### src/rtl/if_queue.sv
// Instruction fetch queue: circular FIFO of {pc, instr, excp} between fetch and decode.
// Optional fetch back-pressure statistics counter enabled by defining IFQ_STATS_EN.
module if_queue #(
   parameter int unsigned            PC_WIDTH    = 32,
   parameter int unsigned            INSTR_WIDTH = 32,
   parameter int unsigned            DEPTH       = 4,
   parameter logic [INSTR_WIDTH-1:0] NOP_INSTR   = INSTR_WIDTH'(32'h00000013)
) (
   input  logic                     clk,
   input  logic                     reset,
   input  logic                     flush_i,
   input  logic                     fetch_valid_i,
   output logic                     fetch_ready_o,
   input  logic [PC_WIDTH-1:0]      fetch_pc_i,
   input  logic [INSTR_WIDTH-1:0]   fetch_instr_i,
   input  logic [1:0]               fetch_excp_i,
   output logic                     id_valid_o,
   input  logic                     id_ready_i,
   output logic [PC_WIDTH-1:0]      id_pc_o,
   output logic [INSTR_WIDTH-1:0]   id_instr_o,
   output logic [1:0]               id_excp_o,
   output logic [$clog2(DEPTH):0]   count_o,
   output logic [31:0]              stall_cnt_o
);

   localparam int unsigned    AW       = $clog2(DEPTH);
   localparam int unsigned    EW       = PC_WIDTH + INSTR_WIDTH + 2;
   localparam logic [AW:0]    FULL_CNT = (AW+1)'(DEPTH);

   logic [EW-1:0]   mem_q [DEPTH];
   logic [AW-1:0]   wr_ptr_q, wr_ptr_d;
   logic [AW-1:0]   rd_ptr_q, rd_ptr_d;
   logic [AW:0]     count_q, count_d;
   logic            enq, deq;
   logic [EW-1:0]   head;

   always_comb begin
      fetch_ready_o = (count_q != FULL_CNT) && !flush_i;
      id_valid_o    = (count_q != '0) && !flush_i;
      enq           = fetch_valid_i && fetch_ready_o;
      deq           = id_valid_o && id_ready_i;
      head          = mem_q[rd_ptr_q];

      if (id_valid_o) begin
         id_pc_o    = head[EW-1 -: PC_WIDTH];
         id_instr_o = head[INSTR_WIDTH+1 -: INSTR_WIDTH];
         id_excp_o  = head[1:0];
      end else begin
         id_pc_o    = '0;
         id_instr_o = NOP_INSTR;
         id_excp_o  = '0;
      end

      // A redirect discards everything; masked handshakes mean enq/deq are already 0.
      if (flush_i) begin
         wr_ptr_d = '0;
         rd_ptr_d = '0;
         count_d  = '0;
      end else begin
         wr_ptr_d = wr_ptr_q + AW'(enq);
         rd_ptr_d = rd_ptr_q + AW'(deq);
         count_d  = count_q + (AW+1)'(enq) - (AW+1)'(deq);
      end
   end

   always_ff @(posedge clk) begin
      if (reset) begin
         wr_ptr_q <= '0;
         rd_ptr_q <= '0;
         count_q  <= '0;
      end else begin
         wr_ptr_q <= wr_ptr_d;
         rd_ptr_q <= rd_ptr_d;
         count_q  <= count_d;
      end
   end

   always_ff @(posedge clk) begin
      if (!reset && enq) begin
         mem_q[wr_ptr_q] <= {fetch_pc_i, fetch_instr_i, fetch_excp_i};
      end
   end

   assign count_o = count_q;

`ifdef IFQ_STATS_EN
   logic [31:0] stall_cnt_q, stall_cnt_d;

   always_comb begin
      stall_cnt_d = stall_cnt_q;
      if (fetch_valid_i && !fetch_ready_o && !flush_i && (stall_cnt_q != '1)) begin
         stall_cnt_d = stall_cnt_q + 32'd1;
      end
   end

   // Survives flush on purpose: it measures back-pressure across redirects.
   always_ff @(posedge clk) begin
      if (reset) begin
         stall_cnt_q <= '0;
      end else begin
         stall_cnt_q <= stall_cnt_d;
      end
   end

   assign stall_cnt_o = stall_cnt_q;
`else
   assign stall_cnt_o = 32'h0;
`endif

endmodule
### config.mk
export PLATFORM = ihp-sg13g2
export DESIGN_NAME = if_queue
export DESIGN_NICKNAME = d
export VERILOG_FILES = /design/src/rtl/if_queue.sv
export SDC_FILE = /design/constraint.sdc
export NUM_CORES = 1
export LEC_CHECK = 0
export ABC_CLOCK_PERIOD_IN_PS = 1050
export BUFFER_PORTS_ARGS = -buffer_cell sg13g2_buf_2
export CAP_MARGIN = 20
export CORE_ASPECT_RATIO = 0.9
export CORE_MARGIN = 20
export CORE_UTILIZATION = 40
export DETAILED_ROUTE_END_ITERATION = 8
export SETUP_SLACK_MARGIN = 0.5
export SLEW_MARGIN = 20
export SYNTH_ARGS = -nofsm -noshare
export SYNTH_HDL_FRONTEND = slang
export SYNTH_SLANG_ARGS = --single-unit
### constraint.sdc
create_clock -name clk -period 1.05 [get_ports clk]
set_input_delay 0.1575 -clock clk [delete_from_list [all_inputs] [get_ports clk]]
set_output_delay 0.1575 -clock clk [all_outputs]
set_load 0.01 [all_outputs]
# After elaboration in Yosys (flattened, before gate mapping)
# Memory sizes are Yosys's and may differ from the RTL's. A register that Yosys moved wholly into a read port is not among the register bits.
# Index checks and enable logic that the tools add are counted.
# totals
ramBits	264
reg_bits	7
elab_cells	24
inputBits	71
mem_count	1
output_inout_bits	103
# memory_table
memory	words	word_bits	read_ports	rd_clocked_by_memory_dff	wr	line_no	rtl
mem_q	4	66	1	1	1	30	logic [EW-1:0] mem_q [DEPTH];
# classes
n_addsub	4
eq_ne	1
mux	6
n_reduce_logical	9
# op_table
op	n
32-bit 2-to-1 mux	2
1-bit logical AND	5
2-bit by 1-bit adder with 2-bit output	2
2-bit 2-to-1 mux	2
3-bit by 1-bit adder with 3-bit output	1
3-bit inequality test (second input constant)	1
3-bit nonzero test	1
3-bit by 1-bit subtractor with 3-bit output	1
1-bit logical NOT	2
1-bit 2-to-1 mux	2
2-bit OR reduction	1

# Longest topological paths before layout
# logic_depth
ltp_word	6
ltp_mapped	8
ltp_nobuf	4

# Worst setup path after synthesis
# No wires, ideal clock.
# synth_timing
kind	register to register
from	register count_q[0], in the netlist count_o[0]
to	memory mem_q[0][0] in the netlist's numbering
arrival_time_ps	985
slack_ps	-57
path_stages_with_launch	9
path_buffers	4
synth_period_minus_slack_ps	1107
cell_sequence	dfrbpq_1 buf_4 nor2_2 a21oi_2 and3_1 buf_8 buf_16 buf_16 mux2_1
# synth_between
elab_chain_len	6
# synth_lines
element	line_no	rtl
start: declaration	33	logic [AW:0] count_q, count_d;
start signal: assignment	74	count_q <= count_d;
3-bit inequality test	38	fetch_ready_o = (count_q != FULL_CNT) && !flush_i;
1-bit logical AND	38	
1-bit logical AND	40	enq = fetch_valid_i && fetch_ready_o;
1-bit logical AND	79	if (!reset && enq) begin
1-bit 2-to-1 mux	79	
1-bit 2-to-1 mux (implied by the code)	80	mem_q[wr_ptr_q] <= {fetch_pc_i, fetch_instr_i, fetch_excp_i};
end: declaration	30	
# Every way passes these cells.

==> reports/results.tsv <==
metric	value	unit
nets	1439	
hold_path.class	in2reg	
switchingPower	4.04	mW
violations	negative setup slack	
final.setup.tns	-59.48	ns
routedWlPerCell	30.6	µm
clk_latency	0.30	ns
path_max_fanout	7	
hold_violations	0	
dieArea	0.0794	mm²
antenna_left	0	
wl	42000	µm
place_ws	-0.323	ns
start_kind	flop	
worst_slack	-0.276	ns
hpwl	30800	µm
synth_top_cell_by_area	dfrbpq_1	
ys.warnings.count	1	
yosysSeqAreaShare	56.8	%
postSynthCellCount	816	
crit_type	reg2out	
pwr-share-seq	58.5	%
clkPwrFrac	34.6	%
via_per_inst	5.38	
wl_metal3	19300	µm
final_common_cell	tiehi	
relSlewSlack	93.6	%
fin_crit	1.33	ns
nWellTaps	0	
antenna_cells	0	
worst_pin_slew	0.159	ns
timing.fmax	754	MHz
synth_cell_type_count	28	
cts_tree	done	
mostFrequentLayoutCells	271 x tiehi, 266 x dfrbpq_1, 264 x mux2_1	
cp-end-kind	output port	
syn_area	0.0234	mm²
die_x	295	µm
drt-initial-drc-count	200	
p_leak	1870	nW
gr-usage-all-layers	6.87	%
ir_drop	0.0105	V
h-tree-depth	3	
vias	7387	
cts_made_buffers	43	
initial_utilization	41.2	%
final.period_utilization	126	%
core_area	0.0567	mm²
synthTopCellsByArea	dfrbpq_1 57%, mux2_1 20%, mux4_1 11%, buf_16 3.9%, and2_1 2.5%	
hold_ws	0.0711	ns
cp.arrival	1.17	ns
rsz0062_at_grt	true	
worstPathRequired	0.89	ns
ys.flop_type	dfrbpq_1	
p_per_area	829	mW/mm²
grt_pass1_wl	63400	µm
grt_antenna_before_repair	0	
drv_fanout	0	
grt_pass1_vias	8575	
gp_congestion	0.501	
grt-ovfl-total	0	
synth-seq-cells	271	
setup_viol	334	
metal4WireLength	187	µm
fp-row-count	59	
p_sw_share	15.2	%
grt_start_max_net_pins	9	
drive_gt1_share	24.5	%
yosysTopAreaCellShare	56.8	%
cts.clk_slew.worst_paths	0.03	ns
port_buffers	141	
drt-metal2-wl	22500	µm
max_cap_violations	0	
outcome	finished, violations left	
power_frac_comb	6.9	%
io_pins	174	
clock_skew	0.0101	ns
clock_path_buffers	3	
drc	0	
cts_root_buf	buf_8	
syn2layout_area_growth	37.4	%
cts_sinks	271	
cts_hold_buf	0	
drt_first_pass_iters	4	
maxSlewViolCount	0	
syn_avg_cell_area	28.6	µm²
die_h	269	µm
internal-power	22.6	mW
[final timing paths]
kind / slack (ns) / cells after the start / startpoint / to
max reg2reg: -0.27 / 13 / count_o[0] / wr_ptr_q[1]
min: 0.07 / 2 / fetch_instr_i[11] / mem_q[1][13]
max: -0.28 / 5 / rd_ptr_q[0] / id_pc_o[7]
min reg2reg: 0.31 / 1 / mem_q[2][18] / mem_q[2][18]
[layer usage]
metal	vias up	global-route usage, %	share of wire, %
Metal5	-	0	0
Metal1	4034	-	-
Metal2	3326	16.1	54
Metal3	27	11.8	46
Metal4	0	0	0.44
[logic make-up (layout without fill, tap and decap cells)]
kind of cell | after synthesis | after routing | synth area share, %
AOI/OAI and AO/OA | 10 | 10 | 0.442
muxes | 330 | 330 | 31.3
DFF | 271 | 271 | 56.8
buffers and inverters | 100 | 356 | 7.32
and+or+nand+nor | 99 | 99 | 3.88
xor gates and xnor gates | 4 | 4 | 0.248
other | 2 | 303 | 0.0621
[metrics by stage]
stage | power (mW) | utilization (%) | instance area (µm²) | std cells
floorplan | 16.9 | - | 26200 | 1117
global placement | 17.3 | 47.4 | 26900 | 1278
detailed placement | 17.3 | 47.4 | 26900 | 1279
CTS | 26.7 | 55.0 | 31200 | 1365
global route | 27.4 | 56.6 | 32100 | 1373
finish | 26.6 | 56.6 | 32100 | 1373
[worst max-delay path, stage by stage (launching register included)]
cell	delay (ns)
dfrbpq_2	0.23
buf_16	0.12
buf_16	0.09
mux4_1	0.25
and2_1	0.09
buf_2	0.08
[Yosys cell counts (3+ instances only)]
cell      instances
mux4_1           66
o21ai_1           5
xnor2_1           4
nand2b_1          5
buf_4            19
buf_2             8
nor2_1            7
buf_8             5
nand2_1           4
and2_1           64
nand3_1           3
dfrbpq_1        271
buf_1            42
nor3_1            6
nand3b_1          3
inv_1             6
buf_16           20
mux2_1          264
[flip-flops by register name (all words and copies together) (netlist names)]
register  flops
wr_ptr_q      2
mem_q       264
rd_ptr_q      2
count_o       3
[repair_timing]
item / CTS / global route
resized for setup: 150 / 61
endpoints found under the hold margin: 0 / 0
pin swaps: 24 / 22
endpoints found under the setup margin: 342 / 342
setup buffers: 36 / 8
[power by group through the flow]
stage	Clock [mW]	Sequential (mW)	Combinational [mW]
after floorplan	0	15.5	1.32
after global placement	0	15.7	1.64
after detailed placement	0	15.7	1.65
after CTS	9.35	15.6	1.77
after global routing	9.73	15.6	2.01
final	9.22	15.6	1.84
[area by class of cell]
cell class                 instances  area, µm²
clock buffer                      49       2030
clock inverter                     1       5.44
fill                            2704      24600
inverter                           6       45.4
multi-input combinational        443       8420
sequential                       271      13300
tie                              303       2200
timing repair buffer             300       6130
(Power assumes the default switching activity.)
